==> src/rtl/prco_seq_ctrl_if.sv <==
// Handshake bundle between the prco sequencer and the pipeline/fetch/debug logic around it.
// Breakpoint signals exist only when PRCO_SEQ_BREAKPOINT_EN is defined.
interface prco_seq_ctrl_if #(
  parameter int PC_W = 16
`ifdef PRCO_SEQ_BREAKPOINT_EN
  ,
  parameter int NUM_BP = 2
`endif
);
  logic            i_mode;
  logic            i_step;
  logic            i_halt;
  logic            i_done;
  logic            i_branch;
  logic [PC_W-1:0] i_branch_tgt;
  logic            q_ce;
  logic [PC_W-1:0] q_pc;
  logic [1:0]      q_state;
  logic            q_debug_instr_clk;
  logic [31:0]     q_icount;
`ifdef PRCO_SEQ_BREAKPOINT_EN
  logic [NUM_BP*PC_W-1:0] i_bp_addr;
  logic [NUM_BP-1:0]      i_bp_en;
  logic                   q_bp_hit;
`endif

  // Core/debug side: drives requests, observes the sequencer.
  modport master (
    output i_mode, i_step, i_halt, i_done, i_branch, i_branch_tgt,
`ifdef PRCO_SEQ_BREAKPOINT_EN
    output i_bp_addr, i_bp_en,
    input  q_bp_hit,
`endif
    input  q_ce, q_pc, q_state, q_debug_instr_clk, q_icount
  );

  // Sequencer side.
  modport slave (
    input  i_mode, i_step, i_halt, i_done, i_branch, i_branch_tgt,
`ifdef PRCO_SEQ_BREAKPOINT_EN
    input  i_bp_addr, i_bp_en,
    output q_bp_hit,
`endif
    output q_ce, q_pc, q_state, q_debug_instr_clk, q_icount
  );
endinterface

==> src/rtl/prco_seq_ctrl.sv <==
// Instruction sequencer for the prco CPU: PC ownership, issue/retire handshake, halt, single-step, retire count.
// Optional breakpoint comparators are compiled in with PRCO_SEQ_BREAKPOINT_EN.
module prco_seq_ctrl #(
  parameter int PC_W      = 16,
  parameter int RESET_VEC = 0,
  parameter int PC_INC    = 1,
  parameter int NUM_BP    = 2
) (
  input logic           i_clk,
  input logic           i_reset,
  prco_seq_ctrl_if.slave bus
);
  typedef enum logic [1:0] {
    ST_ISSUE = 2'd0,
    ST_WAIT  = 2'd1,
    ST_STEP  = 2'd2,
    ST_HALT  = 2'd3
  } state_t;

  localparam logic [PC_W-1:0] PC_RESET = PC_W'(RESET_VEC);
  localparam logic [PC_W-1:0] PC_STEP  = PC_W'(PC_INC);
  localparam int              BP_CNT   = (NUM_BP > 0) ? NUM_BP : 1;

  state_t          state_reg;
  logic [PC_W-1:0] pc_reg;
  logic [PC_W-1:0] tgt_reg;
  logic            pending_reg;
  logic [31:0]     icount_reg;
  logic            dbg_reg;
  logic            ce_reg;
  logic            bp_hit_reg;
  logic            step_prev_reg;
  logic            mode_prev_reg;

  logic [PC_W-1:0]   next_pc;
  logic [BP_CNT-1:0] bp_match;
  logic              bp_hit;
  logic              step_edge;
  logic              mode_fall;

  // A branch in the retire cycle beats an earlier captured one.
  assign next_pc   = bus.i_branch ? bus.i_branch_tgt :
                     pending_reg  ? tgt_reg : pc_reg + PC_STEP;
  assign step_edge = bus.i_step & ~step_prev_reg;
  assign mode_fall = ~bus.i_mode & mode_prev_reg;

`ifdef PRCO_SEQ_BREAKPOINT_EN
  for (genvar gi = 0; gi < BP_CNT; gi++) begin : g_bp
    if (gi < NUM_BP) begin : g_cmp
      assign bp_match[gi] = bus.i_bp_en[gi] &&
                            (next_pc == bus.i_bp_addr[gi*PC_W +: PC_W]);
    end else begin : g_pad
      assign bp_match[gi] = 1'b0;
    end
  end
  assign bus.q_bp_hit = bp_hit_reg;
`else
  assign bp_match = '0;
`endif
  assign bp_hit = |bp_match;

  always_ff @(posedge i_clk) begin
    if (i_reset) begin
      state_reg     <= ST_ISSUE;
      pc_reg        <= PC_RESET;
      tgt_reg       <= '0;
      pending_reg   <= 1'b0;
      icount_reg    <= '0;
      dbg_reg       <= 1'b0;
      ce_reg        <= 1'b1;
      bp_hit_reg    <= 1'b0;
      step_prev_reg <= 1'b0;
      mode_prev_reg <= 1'b0;
    end else begin
      // Edge trackers run in every state so edges outside STEP are dropped, not queued.
      step_prev_reg <= bus.i_step;
      mode_prev_reg <= bus.i_mode;
      dbg_reg       <= 1'b0;
      bp_hit_reg    <= 1'b0;
      ce_reg        <= 1'b0;
      case (state_reg)
        ST_ISSUE: begin
          state_reg <= ST_WAIT;
        end
        ST_WAIT: begin
          if (bus.i_done) begin
            pc_reg      <= next_pc;
            pending_reg <= 1'b0;
            icount_reg  <= icount_reg + 32'd1;
            dbg_reg     <= 1'b1;
            if (bus.i_halt) begin
              state_reg <= ST_HALT;
            end else if (bp_hit) begin
              state_reg  <= ST_STEP;
              bp_hit_reg <= 1'b1;
            end else if (bus.i_mode) begin
              state_reg <= ST_STEP;
            end else begin
              state_reg <= ST_ISSUE;
              ce_reg    <= 1'b1;
            end
          end else if (bus.i_branch) begin
            pending_reg <= 1'b1;
            tgt_reg     <= bus.i_branch_tgt;
          end
        end
        ST_STEP: begin
          if (bus.i_halt) begin
            state_reg <= ST_HALT;
          end else if (step_edge || mode_fall) begin
            state_reg <= ST_ISSUE;
            ce_reg    <= 1'b1;
          end
        end
        ST_HALT: begin
          if (!bus.i_halt) begin
            if (bus.i_mode) begin
              state_reg <= ST_STEP;
            end else begin
              state_reg <= ST_ISSUE;
              ce_reg    <= 1'b1;
            end
          end
        end
        default: state_reg <= ST_ISSUE;
      endcase
    end
  end

  assign bus.q_ce              = ce_reg;
  assign bus.q_pc              = pc_reg;
  assign bus.q_state           = state_reg;
  assign bus.q_debug_instr_clk = dbg_reg;
  assign bus.q_icount          = icount_reg;
endmodule
==> src/flat_wrapper.sv <==
// flat-port wrapper written by rule: the top's interface ports become plain ports
module prco_seq_ctrl_flat 
#(
  parameter int PC_W      = 16,
  parameter int RESET_VEC = 0,
  parameter int PC_INC    = 1,
  parameter int NUM_BP    = 2
)
  (i_clk, i_reset, bus_i_mode, bus_i_step, bus_i_halt, bus_i_done, bus_i_branch, bus_i_branch_tgt, bus_q_ce, bus_q_pc, bus_q_state, bus_q_debug_instr_clk, bus_q_icount);
  prco_seq_ctrl_if #(.PC_W(PC_W)) bus_i ();
  input logic i_clk;
  input logic i_reset;
  input wire logic [$bits(bus_i.i_mode)-1:0] bus_i_mode;
  input wire logic [$bits(bus_i.i_step)-1:0] bus_i_step;
  input wire logic [$bits(bus_i.i_halt)-1:0] bus_i_halt;
  input wire logic [$bits(bus_i.i_done)-1:0] bus_i_done;
  input wire logic [$bits(bus_i.i_branch)-1:0] bus_i_branch;
  input wire logic [$bits(bus_i.i_branch_tgt)-1:0] bus_i_branch_tgt;
  output wire logic [$bits(bus_i.q_ce)-1:0] bus_q_ce;
  output wire logic [$bits(bus_i.q_pc)-1:0] bus_q_pc;
  output wire logic [$bits(bus_i.q_state)-1:0] bus_q_state;
  output wire logic [$bits(bus_i.q_debug_instr_clk)-1:0] bus_q_debug_instr_clk;
  output wire logic [$bits(bus_i.q_icount)-1:0] bus_q_icount;
  assign bus_i.i_mode = bus_i_mode;
  assign bus_i.i_step = bus_i_step;
  assign bus_i.i_halt = bus_i_halt;
  assign bus_i.i_done = bus_i_done;
  assign bus_i.i_branch = bus_i_branch;
  assign bus_i.i_branch_tgt = bus_i_branch_tgt;
  assign bus_q_ce = bus_i.q_ce;
  assign bus_q_pc = bus_i.q_pc;
  assign bus_q_state = bus_i.q_state;
  assign bus_q_debug_instr_clk = bus_i.q_debug_instr_clk;
  assign bus_q_icount = bus_i.q_icount;
  prco_seq_ctrl #(.PC_W(PC_W), .RESET_VEC(RESET_VEC), .PC_INC(PC_INC), .NUM_BP(NUM_BP)) u_core (.i_clk(i_clk), .i_reset(i_reset), .bus(bus_i));
endmodule
==> config.mk <==
export PLATFORM = asap7
export DESIGN_NAME = prco_seq_ctrl_flat
export DESIGN_NICKNAME = d
export VERILOG_FILES = /design/src/rtl/prco_seq_ctrl_if.sv /design/src/rtl/prco_seq_ctrl.sv /design/src/flat_wrapper.sv
export SDC_FILE = /design/constraint.sdc
export NUM_CORES = 1
export LEC_CHECK = 0
export BUFFER_PORTS_ARGS = -buffer_cell BUFx2_ASAP7_75t_R
export CAP_MARGIN = 20
export CORE_MARGIN = 1.2
export CORE_UTILIZATION = 40
export CORNER = BC
export CTS_CLUSTER_DIAMETER = 20
export DETAILED_ROUTE_END_ITERATION = 16
export PLACE_DENSITY = 0.61
export SLEW_MARGIN = 20
export SYNTH_ARGS = -nofsm -noshare
export SYNTH_HDL_FRONTEND = slang
export SYNTH_SLANG_ARGS = --single-unit
==> constraint.sdc <==
# times in ps, capacitances in fF
create_clock -name i_clk -period 205 [get_ports i_clk]
set_input_delay 10.25 -clock i_clk [delete_from_list [all_inputs] [get_ports i_clk]]
set_output_delay 10.25 -clock i_clk [all_outputs]
set_load 0.5 [all_outputs]
* Word level (Yosys, flattened, before mapping)
Index checks and enable logic that the tools add are counted.
** Storage, ports and cells
- Memories kept :: 0
- Output and inout bits :: 52
- Word-level logic and storage cells :: 49
- Register bits :: 71
- Bits in writable memories :: 0
- ROM bits :: 0
- Latch bits :: 0
- Bits of input ports :: 23
** Operators by class
- Multiply operators :: 0
- Bitwise gates (word level) :: 6
- Equality and inequality tests :: 6
- Magnitude comparators :: 0
- Mux-type cells :: 18
- Add/sub/neg operators :: 2
- Div/mod/pow operators :: 0
- Reduce and logical (&&, ||, !) cells :: 8
- Shift operators :: 0
** Operator list (count)
- 32-bit by 1-bit adder with 32-bit output, second input constant :: 1
- 16-bit 2-to-1 mux :: 2
- 16-bit by 1-bit adder with 16-bit output, second input constant :: 1
- 2-bit 2-to-1 mux :: 6
- 1-bit 2-to-1 mux :: 8
- 2-bit one-hot mux with 4 select lines :: 1
- 3-bit AND reduction :: 2
- 2-bit == test, second input constant :: 2
- 2-bit != test, second input constant :: 2
- 1-bit inverter :: 4
- 2-bit AND reduction :: 2
- 3-bit by 2-bit != test with 1-bit output, second input constant :: 1
- 1-bit one-hot mux with 3 select lines :: 1
- 1-bit bitwise AND :: 2
- 2-bit by 1-bit == test with 1-bit output, second input constant :: 1
- 2-bit logical NOT :: 1
- 2-bit nonzero test :: 1
- 2-bit OR reduction :: 1
- 1-bit logical OR :: 1

* Logic depth before layout (Yosys ltp)
Gate-level depths: netlist of run 1.
- Word-level depth :: 6
- Gate-level depth with buffers :: 8
- Mapped depth without buffers :: 5

* Least setup slack after synthesis of run 1
No wires, ideal clock.
- Path kind :: register to register
- Start :: register u_core.pc_reg[1] (netlist: u_core.bus.q_pc[1])
- End :: register u_core.pc_reg[15] (netlist: u_core.bus.q_pc[15])
- Setup slack :: -23.1 ps
- Setup time :: 10.1 ps
- Data required time :: 194.9 ps
- Data arrival time :: 218.0 ps
- Buffers on the path :: 1
- Clock period less this slack :: 228.1 ps
- Stages on the path, launching flop included :: 7
- Path through :: DFFHQNx1 -> OR5x1 -> BUFx3 -> OR4x2 -> OR4x1 -> OR3x1 -> OA211x2
** Between the ends
- Cells in the longest elaborated chain, start to end :: 3
** RTL lines
- start, declared :: RTL line prco_seq_ctrl.sv:25 : logic [PC_W-1:0] pc_reg;
- start signal, assigned :: RTL line prco_seq_ctrl.sv:87 : pc_reg <= next_pc;
- 16-bit by 1-bit adder with 16-bit output :: RTL line prco_seq_ctrl.sv:43 : pending_reg ? tgt_reg : pc_reg + PC_STEP;
- 16-bit 2-to-1 mux :: RTL line prco_seq_ctrl.sv:43
- 16-bit 2-to-1 mux :: RTL line prco_seq_ctrl.sv:42 : assign next_pc = bus.i_branch ? bus.i_branch_tgt :
No other way between the ends.
A chain may end at the register's enable or synchronous reset.

* Worst setup path after layout of run 1
- Start :: register u_core.icount_reg[2] (netlist: u_core.bus.q_icount[2])
- End :: register u_core.icount_reg[16] (netlist: u_core.bus.q_icount[16])
** Between the ends
- Cells in the longest elaborated chain, start to end :: 1
** RTL lines
- start, declared :: RTL line prco_seq_ctrl.sv:28 : logic [31:0] icount_reg;
- start signal, assigned :: RTL line prco_seq_ctrl.sv:89 : icount_reg <= icount_reg + 32'd1;
- 32-bit by 1-bit adder with 32-bit output :: RTL line prco_seq_ctrl.sv:89
No other way between the ends.

==> results of run 1 <==
## per-stage QoR
step | setup slack (ps) | cells
floorplan | -18.6 | 447
global placement | -3.02 | 636
detailed placement | -7.06 | 636
CTS | -2.85 | 696
global route | -1.32 | 699
finish | 3.99 | 699
## cells in the mapped netlist
cell / n / area [um2]
AND2x2: 16 / 1.40
AND3x1: 26 / 2.27
AND4x1: 2 / 0.204
AND5x1: 1 / 0.117
AO21x1: 24 / 2.10
AO31x2: 4 / 0.933
AO32x1: 3 / 0.350
AOI211x1: 2 / 0.350
AOI21x1: 7 / 0.816
AOI221x1: 2 / 0.408
AOI22x1: 1 / 0.146
BUFx2: 28 / 2.04
BUFx3: 3 / 0.262
DFFHQNx1: 71 / 20.7
INVx1: 62 / 2.71
INVx2: 1 / 0.0583
NAND2x1: 26 / 2.27
NAND3x1: 1 / 0.160
NOR2x1: 12 / 1.05
NOR3x1: 5 / 0.802
OA211x2: 29 / 3.38
OA21x2: 8 / 0.816
OAI21x1: 18 / 2.10
OR2x2: 9 / 0.787
OR3x1: 36 / 3.15
OR3x4: 1 / 0.131
OR4x1: 22 / 2.25
OR4x2: 2 / 0.233
OR5x1: 9 / 1.05
XNOR2x2: 15 / 2.41
XOR2x2: 1 / 0.160
## worst paths after layout
kind / startpoint / end
worst max-delay path: u_core.bus.q_icount[2]$_SDFFE_PP0P_ / u_core.bus.q_icount[16]$_SDFFE_PP0P_
worst min-delay path: bus_i_branch_tgt[9] / u_core.bus.q_pc[9]$_SDFFE_PP0P_
worst max register to register: u_core.bus.q_icount[2]$_SDFFE_PP0P_ / u_core.bus.q_icount[16]$_SDFFE_PP0P_
worst min register to register: u_core.bus.q_pc[14]$_SDFFE_PP0P_ / u_core.bus.q_pc[14]$_SDFFE_PP0P_
## worst max-delay path, cell delays in order, from the launching register on
cell      delay, ps
DFFHQNx1         39
OR3x1            27
OR5x1            36
BUFx6f           20
BUFx3            16
NOR3x2           14
XNOR2x2          24
AND2x2           14
## cells by family after synthesis
family,count (synthesis),synth area share (%)
AND/OR/NAND/NOR,168,28.5
AO/OA/AOI/OAI,98,20.5
buffers and inverters,94,9.12
flip-flops,71,37.2
XOR/XNOR,16,4.61
## per-layer routing
metal	wire length [um]	GRT usage, %	vias up	share of wire [%]
M4	103	2.08	57	8.1
M3	585	15.1	225	46
M5	61	3.30	0	4.8
M2	521	18.3	2434	41
M6	0	0	0	0
M7	0	0	-	0
M1	-	-	1867	-
## power by group
group | switching [mW] | leakage, nW | total, mW | internal, mW
clock | 0.179 | 1.08 | 0.338 | 0.158
combinational | 0.0826 | 37.4 | 0.178 | 0.0954
sequential | 0.0128 | 11.7 | 0.558 | 0.545
total | 0.275 | 50.2 | 1.07 | 0.799
## cell type report
class	instances	area, um2	area share (%)
clock buffer	15	1.49	2.06
sequential	71	20.7	28.7
timing repair buffer	182	14.6	20.2
tap	86	2.51	3.47
inverter	63	2.77	3.83
multi-input combinational	282	30.1	41.7
## what timing repair did
action                     CTS  global route
hold buffers                43             0
hold endpoints to repair    33             0
pin swaps                    5             4
resized for setup            2             2
setup buffers                2             3
setup endpoints to repair    2            21
==> flow_summary.toml, run 1 <==
[sta]
relSlewSlack_pct = 81.1
finalSetupViolations = 0
worst_slew_pin_slew_ps = 60.3
rsz0062_at_grt = "yes"
whs_ps = 3.94
final_hold_viol_count = 0
finalCritPeriodShare_pct = 98.1
drv_slew = 0
skew_ps = 2.37
final.setup.tns_ps = 0
layout_min_cycle_time_ps = 201
fmax_ghz = 4.97

[die]
core_um2 = 136
core.rowCount = 43
die_y_um = 14.2
die_w_um = 14.2
initial_core_util_pct = 40.9
dieArea_um2 = 201
io_pins = 75

[critical_path]
r2r_cells = 7
cp.required_ps = 244
worstPathMaxFanout = 8
start_kind = "register"
reg2reg_slack_ps = 4
cp-end-kind = "register"
crit_arrival_ps = 240
worstSetupPathType = "register to register"

[drt]
dr.pass1.iters = 4
drc = 0
wl_per_cell_um = 1.82
postRouteAntennaNets = 0
wirelength_um = 1270
drt_iter0_markers = 120
num_vias = 4583
viasPerCell = 6.56

[yosys]
seq_area_frac_synth_pct = 37.2
netlist_area_um2 = 55.6
synth_cells = 447
ys_warn_count = 1
synth-seq-cells = 71
synth_area_per_cell_um2 = 0.124
yosysUniqueCellTypes = 31
synth_fp_nets = 470

[placement]
dpl_cell_area_um2 = 67.1
io_buffers = 74
hpwl_um = 900
place_congestion = 0.540

[cts]
htree_levels = 3
clk_latency_ps = 47
clockRootBuffer = "BUFx4"
cts_sinks = 71
cts_tree = "built"
numCtsBuffers = 9
clk_pin_slew_worst_paths_ps = 16
clock_path_buffers = 2

[cells_and_area]
post-route-cell-area_um2 = 72.2
mostFrequentLayoutCell = "BUFx2"
area_growth_pct = 29.9
diodes = 0
nNetsFinal = 632
final_cell_mix = "BUFx2, DFFHQNx1, INVx1"
nFillCells = 749
drive_gt1_share_pct = 47.0
largest_reg_flops = 32
postLayoutCoreUtil_pct = 53.1

[power_and_ir_drop]
p_leak_nw = 50.2
power_mw = 1.07
powerDensity_nw_per_um2 = 14900
ir_drop_mv = 4.85

[min_path]
hold_class = "input pin to register"
whs_path_depth = 4

[grt]
grt_usage_pct = 7.92
grt_pass1_wl_um = 2020
grt_overflow = 0
grt_pass1_vias = 4413
grt_max_degree = 33

[run]
maxCapViolations = 0

[outcome]
outcome = "complete, no violations"
Power figures use the tool's default switching activity.
==> run 2: changes to the inputs <==
Settings changed: CELL_PAD_IN_SITES_DETAIL_PLACEMENT from default to 2, CELL_PAD_IN_SITES_GLOBAL_PLACEMENT from default to 2, CORE_ASPECT_RATIO from default to 1.2, CORE_UTILIZATION 40 to 33, PLACE_DENSITY 0.61 to 0.75.
==> flow_summary.toml, run 2 (synthesis results as in run 1) <==
[sta]
worst_slack_ps = 1.76
rsz0062_at_grt = "yes"
drv_slew = 0
final_hold_viol_count = 0
skew_ps = 3.64
relSlewSlack_pct = 76.6
finalSetupViolations = 0
finalCritPeriodShare_pct = 99.1
fmax_ghz = 4.92
layout_min_cycle_time_ps = 203
worst_slew_pin_slew_ps = 75.0

[grt]
grt_max_degree = 23
grt_usage_pct = 7.80
grt_overflow = 0
grt_pass1_vias = 4804
grt_pass1_wl_um = 2390

[cts]
clk_pin_slew_worst_paths_ps = 19
numCtsBuffers = 9
clock_path_buffers = 2
clockRootBuffer = "BUFx4"
clk_latency_ps = 48
cts_sinks = 71
cts_tree = "built"
htree_levels = 3
cts_setup_buffers = 0

[critical_path]
cp.required_ps = 251
worstSetupPathType = "register to register"
r2r_cells = 5
reg2reg_slack_ps = 2
start_kind = "register"
cp-end-kind = "register"
worstPathMaxFanout = 3
timing.rr.start = "u_core.bus.q_pc[1]$_SDFFE_PP0P_"
rr_endpoint = "u_core.bus.q_pc[15]$_SDFFE_PP0P_"
crit_arrival_ps = 250

[placement]
place_congestion = 0.529
dpl_cell_area_um2 = 67.4
hpwl_um = 1100
io_buffers = 74
dp_cells = 653
post-place-ws_ps = -2.68

[drt]
postRouteAntennaNets = 0
wl_per_cell_um = 2.10
drt_iter0_markers = 91
wirelength_um = 1500
num_vias = 4615
dr.pass1.iters = 4
viasPerCell = 6.48
drc = 0

[power_and_ir_drop]
combPwrFrac_pct = 15.8
power_mw = 1.15
sequentialPowerShare_pct = 48.6
switching_share_pct = 25.6
clkPwrFrac_pct = 35.6
ir_drop_mv = 3.25
switchingPower_mw = 0.294
p_leak_nw = 49.2
powerDensity_nw_per_um2 = 15900
p_int_mw = 0.855

[cells_and_area]
largest_reg_flops = 32
diodes = 0
nNetsFinal = 626
drive_gt1_share_pct = 46.4
area_growth_pct = 30.4
post-route-cell-area_um2 = 72.5
finalNonFillerCells = 712
final_cell_mix = "BUFx2, DFFHQNx1, INVx1"
mostFrequentLayoutCell = "BUFx2"

[run]
maxCapViolations = 0

[die]
die_w_um = 14.3
core.rowCount = 52
dieArea_um2 = 237
io_pins = 75
core_um2 = 165
initial_core_util_pct = 33.7
die_y_um = 16.6

[min_path]
holdCritStartpoint = "bus_i_halt"
hold-path-endpoint = "u_core.bus.q_state[1]$_SDFFE_PP0P_"
hold_class = "input pin to register"
whs_path_depth = 5

[outcome]
outcome = "complete, no violations"
run 2: cell count changes in the layout (fill, tap and decap cells not counted):
cell / delta
BUFx6f: -2
OR4x2: -1
INVx3: +1
DFFHQNx1: +1
OR4x1: +1
DFFHQNx2: -1
OR3x1: -1
OR3x2: +1
BUFx12: +2
BUFx2: -2
BUFx3: -4
run 2: per-stage QoR:
stage	utilization [%]	hold slack (ps)	setup TNS (ps)
6_report	43.9	2.83	0
5_1_grt	43.9	1.49	-3.96
4_1_cts	43.8	0.607	0
3_5_place_dp	40.8	27.3	-3.15
3_3_place_gp	40.8	26.9	0
2_1_floorplan	-	13.2	-33.6
run 2: per-layer routing:
layer	wire length (um)	vias to the layer above	GRT usage, %	share of wire, %
M4	84	59	2.49	5.6
M6	0	0	0	0
M3	783	189	17.5	52
M1	-	1855	-	-
M7	0	-	0	0
M5	47	0	2.37	3.1
M2	580	2512	15.2	39
run 2: what timing repair did:
| item | in CTS | in global routing |
|---|---|---|
| endpoints found under the hold margin | 37 | 1 |
| resized for setup | 0 | 3 |
| endpoints found under the setup margin | 0 | 3 |
| hold buffers | 42 | 1 |
run 2: worst max-delay path, stage by stage, from the launching register on:
cell	delay, ps
DFFHQNx2	44
OR5x1	40
OR4x2	36
OR4x1	32
OR3x1	23
OA211x2	25
run 2: power by group through the flow:
stage	clock network, mW	logic [mW]	registers [mW]
6_report	0.409	0.181	0.559
5_1_grt	0.430	0.191	0.559
3_3_place_gp	0	0.162	0.577
3_5_place_dp	0	0.164	0.578
2_1_floorplan	0	0.111	0.579
4_1_cts	0.415	0.182	0.559
run 2: area by class of cell:
class	instances	area, um2
multi-input combinational	282	30.1
clock inverter	1	0.0729
tap	104	3.03
fill	1104	92.8
sequential	71	20.7
timing repair buffer	176	14.0
clock buffer	15	1.81
inverter	63	2.77
run 2: worst max path at each step:
stage                                           endpoint  cells after the start  slack, ps                                start
floorplan               u_core.bus.q_pc[15]$_SDFFE_PP0P_                      6        -19      u_core.bus.q_pc[1]$_SDFFE_PP0P_
global placement    u_core.bus.q_icount[19]$_SDFFE_PP0P_                      6        0.7  u_core.bus.q_icount[2]$_SDFFE_PP0P_
detailed placement  u_core.bus.q_icount[19]$_SDFFE_PP0P_                      6         -3  u_core.bus.q_icount[2]$_SDFFE_PP0P_
CTS                 u_core.bus.q_icount[19]$_SDFFE_PP0P_                      6          1  u_core.bus.q_icount[2]$_SDFFE_PP0P_
global route        u_core.bus.q_icount[19]$_SDFFE_PP0P_                      6         -3  u_core.bus.q_icount[2]$_SDFFE_PP0P_
finish                  u_core.bus.q_pc[15]$_SDFFE_PP0P_                      5          2      u_core.bus.q_pc[1]$_SDFFE_PP0P_
